### src/rtl/anchor_ext_sync_filt.sv
// anchor_ext_sync_filt
// Brings asynchronous external control pins (strobes, triggers, enables) into
// the clk domain. Each channel is optionally inverted, passed through a
// multi-flop synchroniser, then debounced by a stable-for-N-cycles filter.
// Accepted level changes produce registered single-cycle rise/fall pulses.
// Rejected transitions (the synced value returned to the accepted level before
// the filter expired) are summed over all channels into a saturating counter
// for board diagnostics.
module anchor_ext_sync_filt #(
    parameter int unsigned          CHANNELS    = 4,
    parameter int unsigned          SYNC_STAGES = 2,
    parameter int unsigned          FILTER_LEN  = 4,
    parameter logic [CHANNELS-1:0]  INVERT      = {CHANNELS{1'b0}},
    parameter logic [CHANNELS-1:0]  INIT        = {CHANNELS{1'b0}}
) (
    input  logic                clk,
    input  logic                rst_n,
    input  logic [CHANNELS-1:0] async_in,
    output logic [CHANNELS-1:0] level_out,
    output logic [CHANNELS-1:0] rise_out,
    output logic [CHANNELS-1:0] fall_out,
    input  logic                glitch_clr,
    output logic [15:0]         glitch_cnt
);

    // Filter counter width; a FILTER_LEN of 1 still keeps a 1-bit counter
    // that simply never leaves zero.
    localparam int unsigned      CNT_W    = (FILTER_LEN > 1) ? $clog2(FILTER_LEN) : 1;
    localparam logic [CNT_W-1:0] CNT_LAST = CNT_W'(FILTER_LEN - 1);
    localparam logic [CNT_W-1:0] CNT_ONE  = CNT_W'(1);
    localparam logic [CNT_W-1:0] CNT_ZERO = CNT_W'(0);

    // ------------------------------------------------------------------
    // Helpers
    // ------------------------------------------------------------------

    // Number of channels reporting a glitch this cycle (CHANNELS <= 32).
    function automatic logic [5:0] popcount(input logic [CHANNELS-1:0] vec);
        logic [5:0] acc;
        acc = 6'd0;
        for (int i = 0; i < CHANNELS; i++) begin
            acc = acc + {5'd0, vec[i]};
        end
        return acc;
    endfunction

    // 16-bit add that sticks at all-ones instead of wrapping.
    function automatic logic [15:0] sat_add16(input logic [15:0] base,
                                              input logic [5:0]  inc);
        logic [16:0] sum;
        sum = {1'b0, base} + {11'd0, inc};
        if (sum[16]) begin
            return 16'hFFFF;
        end else begin
            return sum[15:0];
        end
    endfunction

    // ------------------------------------------------------------------
    // Synchroniser chain
    // ------------------------------------------------------------------
    (* ASYNC_REG = "TRUE" *) logic [CHANNELS-1:0] sync_q [SYNC_STAGES];
    logic [CHANNELS-1:0] sync_s;
    logic [CHANNELS-1:0] pin_s;

    // Polarity correction happens before the first flop so INIT and all
    // downstream logic see the post-inversion value.
    assign pin_s  = async_in ^ INVERT;
    assign sync_s = sync_q[SYNC_STAGES-1];

    // Shift the (inverted) pins through the synchroniser flops.
    always_ff @(posedge clk or negedge rst_n) begin
        if (!rst_n) begin
            for (int k = 0; k < SYNC_STAGES; k++) begin
                sync_q[k] <= INIT;
            end
        end else begin
            sync_q[0] <= pin_s;
            for (int k = 1; k < SYNC_STAGES; k++) begin
                sync_q[k] <= sync_q[k-1];
            end
        end
    end

    // ------------------------------------------------------------------
    // Glitch filter and edge detection
    // ------------------------------------------------------------------
    logic [CNT_W-1:0]    cnt_q [CHANNELS];
    logic [CNT_W-1:0]    cnt_d [CHANNELS];
    logic [CHANNELS-1:0] level_q;
    logic [CHANNELS-1:0] level_d;
    logic [CHANNELS-1:0] rise_q;
    logic [CHANNELS-1:0] rise_d;
    logic [CHANNELS-1:0] fall_q;
    logic [CHANNELS-1:0] fall_d;
    logic [CHANNELS-1:0] glitch_ev_s;

    // Per-channel filter decision: count how long the synced value has
    // disagreed with the accepted level; accept after FILTER_LEN cycles,
    // and flag a glitch if it reverts early.
    always_comb begin
        level_d     = level_q;
        rise_d      = {CHANNELS{1'b0}};
        fall_d      = {CHANNELS{1'b0}};
        glitch_ev_s = {CHANNELS{1'b0}};
        for (int i = 0; i < CHANNELS; i++) begin
            cnt_d[i] = cnt_q[i];
            if (sync_s[i] != level_q[i]) begin
                if (cnt_q[i] == CNT_LAST) begin
                    // Held long enough: accept and pulse alongside the new level.
                    level_d[i] = sync_s[i];
                    cnt_d[i]   = CNT_ZERO;
                    rise_d[i]  = sync_s[i];
                    fall_d[i]  = ~sync_s[i];
                end else begin
                    cnt_d[i] = cnt_q[i] + CNT_ONE;
                end
            end else begin
                if (cnt_q[i] != CNT_ZERO) begin
                    // Returned to the accepted level mid-count: rejected transition.
                    cnt_d[i]       = CNT_ZERO;
                    glitch_ev_s[i] = 1'b1;
                end else begin
                    cnt_d[i] = cnt_q[i];
                end
            end
        end
    end

    // Filter state plus registered level and edge pulses.
    always_ff @(posedge clk or negedge rst_n) begin
        if (!rst_n) begin
            for (int i = 0; i < CHANNELS; i++) begin
                cnt_q[i] <= CNT_ZERO;
            end
            level_q <= INIT;
            rise_q  <= {CHANNELS{1'b0}};
            fall_q  <= {CHANNELS{1'b0}};
        end else begin
            for (int i = 0; i < CHANNELS; i++) begin
                cnt_q[i] <= cnt_d[i];
            end
            level_q <= level_d;
            rise_q  <= rise_d;
            fall_q  <= fall_d;
        end
    end

    // ------------------------------------------------------------------
    // Saturating glitch counter
    // ------------------------------------------------------------------
    logic [15:0] glitch_q;
    logic [15:0] glitch_d;

    // Clear has priority: events arriving in the clearing cycle are dropped.
    always_comb begin
        glitch_d = glitch_q;
        if (glitch_clr) begin
            glitch_d = 16'h0000;
        end else begin
            glitch_d = sat_add16(glitch_q, popcount(glitch_ev_s));
        end
    end

    // Diagnostic counter register.
    always_ff @(posedge clk or negedge rst_n) begin
        if (!rst_n) begin
            glitch_q <= 16'h0000;
        end else begin
            glitch_q <= glitch_d;
        end
    end

    assign level_out  = level_q;
    assign rise_out   = rise_q;
    assign fall_out   = fall_q;
    assign glitch_cnt = glitch_q;

endmodule

### config.mk
export PLATFORM = ihp-sg13g2
export DESIGN_NAME = anchor_ext_sync_filt
export DESIGN_NICKNAME = d
export VERILOG_FILES = /design/src/rtl/anchor_ext_sync_filt.sv
export SDC_FILE = /design/constraint.sdc
export NUM_CORES = 1
export LEC_CHECK = 0
export BUFFER_PORTS_ARGS = -buffer_cell sg13g2_buf_1
export CORE_ASPECT_RATIO = 0.9
export CORE_MARGIN = 24
export CORE_UTILIZATION = 55
export DETAILED_ROUTE_END_ITERATION = 10
export GPL_ROUTABILITY_DRIVEN = 0
export PLACE_DENSITY = 0.81
export SYNTH_ARGS = -nofsm -noshare
export SYNTH_HDL_FRONTEND = slang
export SYNTH_SLANG_ARGS = --single-unit
### constraint.sdc
create_clock -name clk -period 2 [get_ports clk]
set_clock_uncertainty 0.1 [all_clocks]
set_input_delay 0.4 -clock clk [delete_from_list [all_inputs] [get_ports clk]]
set_output_delay 0.4 -clock clk [all_outputs]
set_load 0.005 [all_outputs]
==> flow_metrics.env, run 1 <==
export IMPL_worstMarginPinSlew_ps=228
export IMPL_synth_fp_nets=205
export IMPL_dp_hpwl_microns=4630
export IMPL_clock_latency_ps=220
export IMPL_port_buffers=34
export IMPL_final_nets=266
export IMPL_drc=0
export IMPL_fmax_ghz=0.551
export IMPL_grtUsagemetal4=0.00330
export IMPL_p_sw_frac=0.234
export IMPL_antenna_left=0
export IMPL_ctsLongestPathBuffers=2
export IMPL_die_x_microns=133
export IMPL_cp_start_kind="register"
export IMPL_antenna_found_initial=0
export IMPL_numPlacedInstances=242
export IMPL_vias=1526
export IMPL_clock_sinks=44
export IMPL_synthToLayoutAreaGrowth_pct=14.6
export IMPL_slew_headroom=0.909
export IMPL_fin_ws_ps=184
export IMPL_track_usage=0.0504
export IMPL_yosysWarnings=1
export IMPL_hold_depth=0
export IMPL_fin_crit_sh=0.908
export IMPL_p_leak_nw=143
export IMPL_place_ws_ps=-31.5
export IMPL_vdd_ir_drop_max_uv=4900
export IMPL_die_h_microns=125
export IMPL_grt_pass1_wl_microns=9420
export IMPL_layout_common_cells="49 x buf_1, 44 x dfrbpq_1, 20 x inv_1, 20 x nand2_1, 15 x xnor2_1"
export IMPL_grt_busiest_layer="Metal2"
export IMPL_min_path_type="reg -> reg"
export IMPL_hold_viol_final=0
export IMPL_cts_buffers=9
export IMPL_r2r_end="glitch_cnt[14]$_DFF_PN0_"
export IMPL_cp_required_ps=1980
export IMPL_p_per_area_nw_per_um2=557
export IMPL_drt_metal2_wl_microns=3090
export IMPL_fin_cells=261
export IMPL_ys_types=23
export IMPL_status="finished clean"
export IMPL_layout_commonest_cell="buf_1"
export IMPL_crit_type="reg -> reg"
export IMPL_end_kind="register"
export IMPL_regToRegSetupSlack_ps=180
export IMPL_start_util=0.591
export IMPL_syn_area_per_cell_sq_um=18.2
export IMPL_hold_buffers=0
export IMPL_vias_per_cell=5.85
export IMPL_yosysSeqAreaShare=0.597
export IMPL_drv_cap=0
export IMPL_cp_max_fo=5
export IMPL_grt_max_degree=9
export IMPL_grt_pass1_vias=1540
export IMPL_drtIter0Drc=67
export IMPL_wl_metal3_microns=2580
export IMPL_clkPwrFrac=0.154
export IMPL_fin_hold_ws_ps=96.3
export IMPL_core_sq_um=6100
export IMPL_drv_fanout=0
export IMPL_metal2_usage=0.121
export IMPL_dr_pass1_iters=4
export IMPL_grtUsagemetal3=0.0816
export IMPL_setup_tns_ps=0
export IMPL_syn_inst=198
export IMPL_fin_util=0.678
export IMPL_hold_start="sync_q[5]$_DFF_PN0_"
export IMPL_holdPathEnd="sync_s[1]$_DFF_PN0_"
export IMPL_p_sw_mw=0.539
export IMPL_final_min_clock_period_ps=1820
export IMPL_antenna_cells=0
export IMPL_dr_wl_metal4_microns=212
export IMPL_die_area_sq_um=16700
export IMPL_r2r_start="level_out[2]$_DFFE_PN0P_"
export IMPL_drive_gt1_frac=0.0575
export IMPL_num_fill_cells=297
export IMPL_clk_pin_slew_worst_paths_ps=40
export IMPL_root_buffer="buf_4"
export IMPL_setup_viol=0
export IMPL_seqPwrFrac=0.637
export IMPL_cts_tree="built"
export IMPL_drv_slew=0
export IMPL_cts_max_level=3
export IMPL_synth_seq_cells=44
export IMPL_synth_area_sq_um=3610
export IMPL_arrival_ps=1800
export IMPL_io_pins=35
export IMPL_drt_total_wl_microns=5880
export IMPL_power_frac_comb=0.210
export IMPL_internal_power_mw=1.76
export IMPL_reg2reg_depth=9
export IMPL_taps=0
export IMPL_rows=19
export IMPL_post_drt_wl_per_cell_microns=22.5
export IMPL_grt_ovfl_total=0
[power by group through the flow]
stage	combinational [mW]	clock, mW	sequential (mW)
floorplan	0.331	0	1.47
global placement	0.445	0	1.47
detailed placement	0.466	0	1.48
CTS	0.478	0.364	1.47
global route	0.552	0.401	1.48
finish	0.483	0.354	1.47
[cell type report]
type                    count  area (sq um)  share of cell area
flip-flops and latches     44          2160               0.521
multi-input cells         134          1330               0.323
repair buffers             54           406              0.0983
clock buffers               9           131              0.0316
inverters                  16          87.1              0.0211
clock inverters             4          21.8             0.00527
[registers in the layout, indices dropped and copies added (netlist names)]
register,flops
cnt_q,8
fall_out,4
glitch_cnt,16
level_out,4
rise_out,4
sync_q,4
sync_s,4
[synth_stat cells (all sizes together)]
| library cell | instances | area share |
|---|---|---|
| and2 | 8 | 0.020 |
| mux2 | 1 | 0.0050 |
| nand3 | 10 | 0.025 |
| and3 | 7 | 0.025 |
| a21oi | 11 | 0.029 |
| dfrbpq | 44 | 0.60 |
| nor2 | 12 | 0.024 |
| nor3 | 14 | 0.035 |
| nand2 | 20 | 0.040 |
| xnor2 | 15 | 0.060 |
| buf | 4 | 0.0091 |
| and4 | 1 | 0.0040 |
| o21ai | 13 | 0.033 |
| nand2b | 1 | 0.0025 |
| a21o | 1 | 0.0035 |
| nand4 | 5 | 0.015 |
| a22oi | 3 | 0.0090 |
| a221oi | 3 | 0.012 |
| inv | 16 | 0.024 |
| or2 | 5 | 0.013 |
| nand3b | 4 | 0.014 |
[what timing repair did]
item	in CTS	in global routing
pin swaps	1	2
endpoints found under the setup margin	5	15
setup buffers	1	5
resized for setup	0	0
[metrics by stage]
step                total power, mW  area [sq um]
floorplan                      1.80          3610
CTS                            2.31          4100
global placement               1.92          3930
detailed placement             1.95          3930
finish                         2.30          4140
global route                   2.43          4140
[how the worst max path moves through the flow]
| stage | endpoint | startpoint | cells after the start | slack [ps] |
|---|---|---|---|---|
| floorplan | glitch_cnt[14]$_DFF_PN0_ | level_out[3]$_DFFE_PN0P_ | 8 | 290 |
| global placement | glitch_cnt[9]$_DFF_PN0_ | level_out[3]$_DFFE_PN0P_ | 9 | 120 |
| detailed placement | glitch_cnt[9]$_DFF_PN0_ | level_out[3]$_DFFE_PN0P_ | 9 | -30 |
| CTS | glitch_cnt[9]$_DFF_PN0_ | level_out[3]$_DFFE_PN0P_ | 10 | 70 |
| global route | glitch_cnt[9]$_DFF_PN0_ | level_out[1]$_DFFE_PN0P_ | 10 | -0.5 |
| finish | glitch_cnt[14]$_DFF_PN0_ | level_out[2]$_DFFE_PN0P_ | 9 | 180 |
[cell families (layout without fill, tap and decap cells)]
| family | after synthesis | after routing | share of synthesized area |
|---|---|---|---|
| AND/OR/NAND/NOR | 87 | 87 | 0.218 |
| flip-flops | 44 | 44 | 0.597 |
| AO/OA/AOI/OAI | 31 | 31 | 0.0864 |
| buffers and inverters | 20 | 83 | 0.0332 |
| XOR/XNOR | 15 | 15 | 0.0603 |
| multiplexers | 1 | 1 | 0.00503 |
[critical path: stages, from the launching register on]
cell and delay, ps:
dfrbpq_1 230, xnor2_1 230, nand4_1 210, o21ai_1 190, nand4_1 150, o21ai_1 90, buf_2 130, buf_1 80
nand4_1 100, a221oi_1 170
[routing by layer]
metal   vias up  share of wire
Metal5        -              0
Metal4        0          0.036
Metal3       36           0.44
Metal2      653           0.53
Metal1      837              -
Power figures use the tool's default switching activity.
==> run 2: changes to the inputs <==
Settings changed: CELL_PAD_IN_SITES_DETAIL_PLACEMENT from default to 0, CELL_PAD_IN_SITES_GLOBAL_PLACEMENT from default to 1, CORE_UTILIZATION 55 to 45, MAX_ROUTING_LAYER from default to Metal4, PLACE_DENSITY 0.81 to 0.82.
==> run 2 against run 1 <==
Effect of this change:
- combinational power down 3%
- design area down 0.22%
- register-to-register slack worse by 40 ps
- largest power group unchanged
- sequential power about the same
- via count down 1.6%
- highest routed layer unchanged
- critical path depth up 1
- largest cell class unchanged
==> flow_metrics.env, run 2 (synthesis results as in run 1) <==
export IMPL_drv_cap=0
export IMPL_start_util=0.483
export IMPL_dp_hpwl_microns=4260
export IMPL_internal_power_mw=1.77
export IMPL_setup_tns_ps=0
export IMPL_p_sw_frac=0.229
export IMPL_r2r_start="level_out[3]$_DFFE_PN0P_"
export IMPL_worstMarginPinSlew_ps=219
export IMPL_ctsLongestPathBuffers=2
export IMPL_fin_cells=261
export IMPL_numPlacedInstances=242
export IMPL_synthToLayoutAreaGrowth_pct=14.3
export IMPL_fin_crit_sh=0.929
export IMPL_crit_type="reg -> reg"
export IMPL_cts_resized=0
export IMPL_fmax_ghz=0.538
export IMPL_arrival_ps=1870
export IMPL_grt_pass1_wl_microns=9050
export IMPL_grt_ovfl_total=0
export IMPL_hold_viol_final=0
export IMPL_cts_setup_buffers=0
export IMPL_final_nets=266
export IMPL_dr_pass1_iters=4
export IMPL_layout_common_cells="51 x buf_1, 44 x dfrbpq_1, 20 x inv_1, 20 x nand2_1, 15 x xnor2_1"
export IMPL_max_stage_delay_ps=230
export IMPL_hold_start="sync_q[6]$_DFF_PN0_"
export IMPL_clk_pin_slew_worst_paths_ps=50
export IMPL_drive_gt1_frac=0.0498
export IMPL_end_kind="register"
export IMPL_power_total_mw=2.29
export IMPL_vias=1501
export IMPL_layout_commonest_cell="buf_1"
export IMPL_grt_pass1_vias=1561
export IMPL_die_area_sq_um=18900
export IMPL_slew_headroom=0.913
export IMPL_crit_chain="xnor2_1, nand4_1, buf_2, a21oi_2, o21ai_1, o21ai_1, buf_2, buf_1, and2_1, a221oi_1"
export IMPL_antenna_found_initial=0
export IMPL_cts_max_level=3
export IMPL_rows=21
export IMPL_setup_viol=0
export IMPL_root_buffer="buf_4"
export IMPL_clkPwrFrac=0.156
export IMPL_drtIter0Drc=61
export IMPL_regToRegSetupSlack_ps=140
export IMPL_die_x_microns=142
export IMPL_vias_per_cell=5.75
export IMPL_antenna_cells=0
export IMPL_drc=0
export IMPL_seqPwrFrac=0.639
export IMPL_core_sq_um=7470
export IMPL_p_sw_mw=0.524
export IMPL_grt_max_degree=9
export IMPL_cp_start_kind="register"
export IMPL_vdd_ir_drop_max_uv=4180
export IMPL_power_frac_comb=0.205
export IMPL_die_h_microns=133
export IMPL_antenna_left=0
export IMPL_clock_sinks=44
export IMPL_clock_latency_ps=230
export IMPL_hold_buffers=0
export IMPL_r2r_end="glitch_cnt[13]$_DFF_PN0_"
export IMPL_track_usage=0.0594
export IMPL_cp_required_ps=2010
export IMPL_p_per_area_nw_per_um2=555
export IMPL_min_path_type="reg -> reg"
export IMPL_cp_max_fo=8
export IMPL_largest_reg_flops=16
export IMPL_taps=0
export IMPL_worstSetupStartpoint="level_out[3]$_DFFE_PN0P_"
export IMPL_cts_buffers=9
export IMPL_drv_slew=0
export IMPL_drv_fanout=0
export IMPL_port_buffers=34
export IMPL_io_pins=35
export IMPL_p_leak_nw=221
export IMPL_reg2reg_depth=10
export IMPL_cts_tree="built"
export IMPL_crit_slowest_cell="dfrbpq_1"
export IMPL_final_min_clock_period_ps=1860
export IMPL_status="finished clean"
export IMPL_drt_total_wl_microns=5650
export IMPL_post_drt_wl_per_cell_microns=21.7
export IMPL_cp_endpoint="glitch_cnt[13]$_DFF_PN0_"
[run 2: power by group through the flow]
stage          clock network, mW  logic, mW  registers, mW
6_report                   0.357      0.470           1.46
5_1_grt                    0.408      0.541           1.48
4_1_cts                    0.372      0.459           1.46
3_5_place_dp                   0      0.455           1.48
3_3_place_gp                   0      0.452           1.47
2_1_floorplan                  0      0.331           1.47
[run 2: worst min-delay path by stage]
stage                          endpoint  slack, ps  depth (start not counted)
global route        sync_s[2]$_DFF_PN0_        100                          0
detailed placement  sync_s[1]$_DFF_PN0_         80                          0
CTS                 sync_s[1]$_DFF_PN0_        100                          0
global placement    sync_s[1]$_DFF_PN0_         80                          0
finish              sync_s[2]$_DFF_PN0_        100                          0
floorplan           sync_s[0]$_DFF_PN0_         80                          0
[run 2: area by class of cell]
| type | instances | area, sq um |
|---|---|---|
| Clock inverter | 4 | 21.8 |
| Timing Repair Buffer | 54 | 397 |
| Multi-Input combinational cell | 134 | 1330 |
| Inverter | 16 | 87.1 |
| Fill cell | 432 | 3340 |
| Sequential cell | 44 | 2160 |
| Clock buffer | 9 | 131 |
[run 2: metrics by stage]
stage / instance area, sq um / util / hold WS, ps / setup slack, ps
floorplan: 3610 / - / 83.6 / 292
global placement: 3930 / 0.526 / 84.4 / 112
detailed placement: 3930 / 0.526 / 84.2 / 28.0
CTS: 4080 / 0.546 / 97.6 / 1.17
global route: 4130 / 0.552 / 99.2 / -35.4
finish: 4130 / 0.552 / 96.6 / 142
[run 2: layer usage]
metal / GRT usage / vias to the layer above / routed length, microns
Metal1: - / 831 / -
Metal2: 0.101 / 656 / 3020
Metal3: 0.0729 / 14 / 2590
Metal4: 0 / 0 / 43
Metal5: - / - / 0
[run 2: worst max-delay path: cells and delay by family (launching register included)]
family	cells	cell delay [ps]
xor gates and xnor gates	1	200
buffers and inverters	3	450
DFF	1	230
and+or+nand+nor	2	280
AOI/OAI and AO/OA	4	480
==> run 3: changes to the inputs <==
Settings changed: ABC_AREA from default to 1, CORE_UTILIZATION 45 to 44, PLACE_DENSITY 0.82 to 0.81, SKIP_CTS_REPAIR_TIMING from default to 1.
==> run 3 against run 2 <==
Effect of this change:
- the flow now finishes with violations (setup timing)
- clock power about the same
- flip-flop and latch count is the same
- largest cell class unchanged
- design area shrank 3.9%
- combinational power is 5.3% higher
- area after synthesis down 7.9%
- register-to-register slack worse by 200 ps
- maximum frequency fell by 9.7%
- final cell count fell by 7.3%
- synthesized cell count is 15% lower
- setup slack got worse by 200 ps
- critical endpoint is now glitch_cnt[3]$_DFF_PN0_
- core utilization shrank 0.49 points
==> flow_metrics.env, run 3 <==
export IMPL_synthTopCellsByArea="dfrbpq_1 65%, xnor2_1 7.0%, a21oi_1 4.1%"
export IMPL_hold_viol_final=0
export IMPL_synth_fp_nets=175
export IMPL_ctsLongestPathBuffers=2
export IMPL_clock_latency_ps=230
export IMPL_synth_area_sq_um=3320
export IMPL_port_buffers=34
export IMPL_fin_util=0.548
export IMPL_start_util=0.459
export IMPL_slew_headroom=0.915
export IMPL_cp_max_fo=5
export IMPL_vias=1258
export IMPL_power_total_mw=2.30
export IMPL_setup_viol=14
export IMPL_place_ws_ps=-48.0
export IMPL_clock_sinks=44
export IMPL_antenna_cells=0
export IMPL_cts_buffers=9
export IMPL_synth_top_area_share=0.648
export IMPL_grt_ovfl_total=0
export IMPL_fin_ws_ps=-57.2
export IMPL_grt_max_degree=9
export IMPL_yosysSeqAreaShare=0.648
export IMPL_largest_reg_flops=16
export IMPL_grt_pass1_vias=1334
export IMPL_syn_area_per_cell_sq_um=19.8
export IMPL_drt_total_wl_microns=5050
export IMPL_drv_cap=0
export IMPL_vias_per_cell=5.20
export IMPL_clk_pin_slew_worst_paths_ps=40
export IMPL_yosys_most_used_dff="dfrbpq_1"
export IMPL_final_nets=247
export IMPL_min_path_type="reg -> reg"
export IMPL_netlist_top_cells_count="44 x dfrbpq_1, 22 x inv_1, 16 x xnor2_1"
export IMPL_taps=0
export IMPL_yosysTopAreaCell="dfrbpq_1"
export IMPL_yosysMostFrequentCell="dfrbpq_1"
export IMPL_p_per_area_nw_per_um2=579
export IMPL_synthToLayoutAreaGrowth_pct=19.3
export IMPL_fin_hold_ws_ps=97.9
export IMPL_die_x_microns=140
export IMPL_io_pins=35
export IMPL_layout_common_cells="58 x buf_1, 42 x dfrbpq_1, 25 x inv_1, 16 x xnor2_1, 12 x a21oi_1"
export IMPL_cts_tree="built"
export IMPL_drv_slew=0
export IMPL_die_h_microns=130
export IMPL_worstMarginPinSlew_ps=213
export IMPL_wl_metal3_microns=2280
export IMPL_drtIter0Drc=39
export IMPL_post_drt_wl_per_cell_microns=20.9
export IMPL_status="finished, violations left"
export IMPL_core_sq_um=7240
export IMPL_dp_hpwl_microns=3880
export IMPL_track_usage=0.0568
export IMPL_dr_pass1_iters=4
export IMPL_cp_start_kind="register"
export IMPL_drc=0
export IMPL_die_area_sq_um=18200
export IMPL_dr_wl_metal4_microns=45
export IMPL_synth_seq_cells=44
export IMPL_drive_gt1_frac=0.145
export IMPL_violations="setup timing"
export IMPL_layout_commonest_cell="buf_1"
export IMPL_syn_inst=168
export IMPL_antenna_left=0
export IMPL_p_leak_nw=220
export IMPL_arrival_ps=2060
export IMPL_fmax_ghz=0.486
export IMPL_final_min_clock_period_ps=2060
export IMPL_grt_pass1_wl_microns=8220
export IMPL_drt_metal2_wl_microns=2720
export IMPL_crit_type="reg -> reg"
export IMPL_vdd_ir_drop_max_uv=2880
export IMPL_yosysWarnings=1
export IMPL_rows=21
export IMPL_drv_fanout=0
export IMPL_cts_max_level=3
export IMPL_ys_types=22
export IMPL_rsz0062_at_grt="yes"
export IMPL_cp_required_ps=2000
export IMPL_root_buffer="buf_4"
export IMPL_end_kind="register"
export IMPL_fin_crit_sh=1.03
export IMPL_antenna_found_initial=0
run 3: cell types whose count changed in the layout (fill, tap and decap cells not counted), moves of 6 or more:
cell | before | now
nand3_1 | 10 | 4
a21oi_2 | 1 | 7
and2_1 | 8 | 1
o21ai_1 | 13 | 6
buf_1 | 51 | 58
nand2_1 | 20 | 11
nor3_1 | 14 | 8
run 3: final cells by class:
cell class | instances | area [sq um]
fill | 416 | 3270
sequential | 44 | 2160
multi-input combinational | 100 | 1060
timing repair buffer | 63 | 472
clock buffer | 9 | 131
inverter | 22 | 122
clock inverter | 4 | 21.8
run 3: kinds of logic (layout without fill, tap and decap cells):
kind of cell    Yosys count  after routing  synth area share
xor+xnor                 17             17            0.0742
buf+inv                  24             98            0.0426
flops                    44             44             0.648
simple gates             58             58             0.160
compound gates           25             25            0.0748
run 3: worst paths after layout:
check / from / end / slack [ps] / cells after the start
worst max-delay path: sync_s[0]$_DFF_PN0_ / glitch_cnt[3]$_DFF_PN0_ / -60 / 16
worst min-delay path: sync_q[5]$_DFF_PN0_ / sync_s[1]$_DFF_PN0_ / 100 / 0
worst max register to register: sync_s[0]$_DFF_PN0_ / glitch_cnt[3]$_DFF_PN0_ / -60 / 16
worst min register to register: sync_q[5]$_DFF_PN0_ / sync_s[1]$_DFF_PN0_ / 100 / 0
max in group asynchronous: rst_n / sync_s[3]$_DFF_PN0_ / 980 / 3
min in group asynchronous: rst_n / sync_s[1]$_DFF_PN0_ / 370 / 1
run 3: through the flow:
stage,instance area (sq um),cells,setup TNS (ps)
finish,3960,242,-540
global route,3960,242,-2930
CTS,3900,237,-624
detailed placement,3740,224,-319
global placement,3740,224,0
floorplan,3330,168,-2640
run 3: critical path, stage by stage, from the launching register on:
cell and delay [ps]:
dfrbpq_2 190, xnor2_1 130, nand3_1 170, nand2_1 80
nand2_2 60, nand3_1 60, a21oi_2 80, nor2b_2 60
nor2b_2 40, nor3_2 70, nand4_1 150, nor3_2 110
nand4_1 150, nor3_2 110, nand3_1 150, buf_2 140
a21oi_1 80
run 3: layer usage:
layer | GRT usage | part of all wire | vias to the layer above
Metal1 | - | - | 728
Metal2 | 0.0953 | 0.54 | 524
Metal3 | 0.0711 | 0.45 | 6
Metal4 | 0 | 0.0089 | 0
Metal5 | - | 0 | -
run 3: report_power, final:
part           internal [mW]  switching, mW
sequential              1.39         0.0539
combinational          0.238          0.256
clock                  0.171          0.188
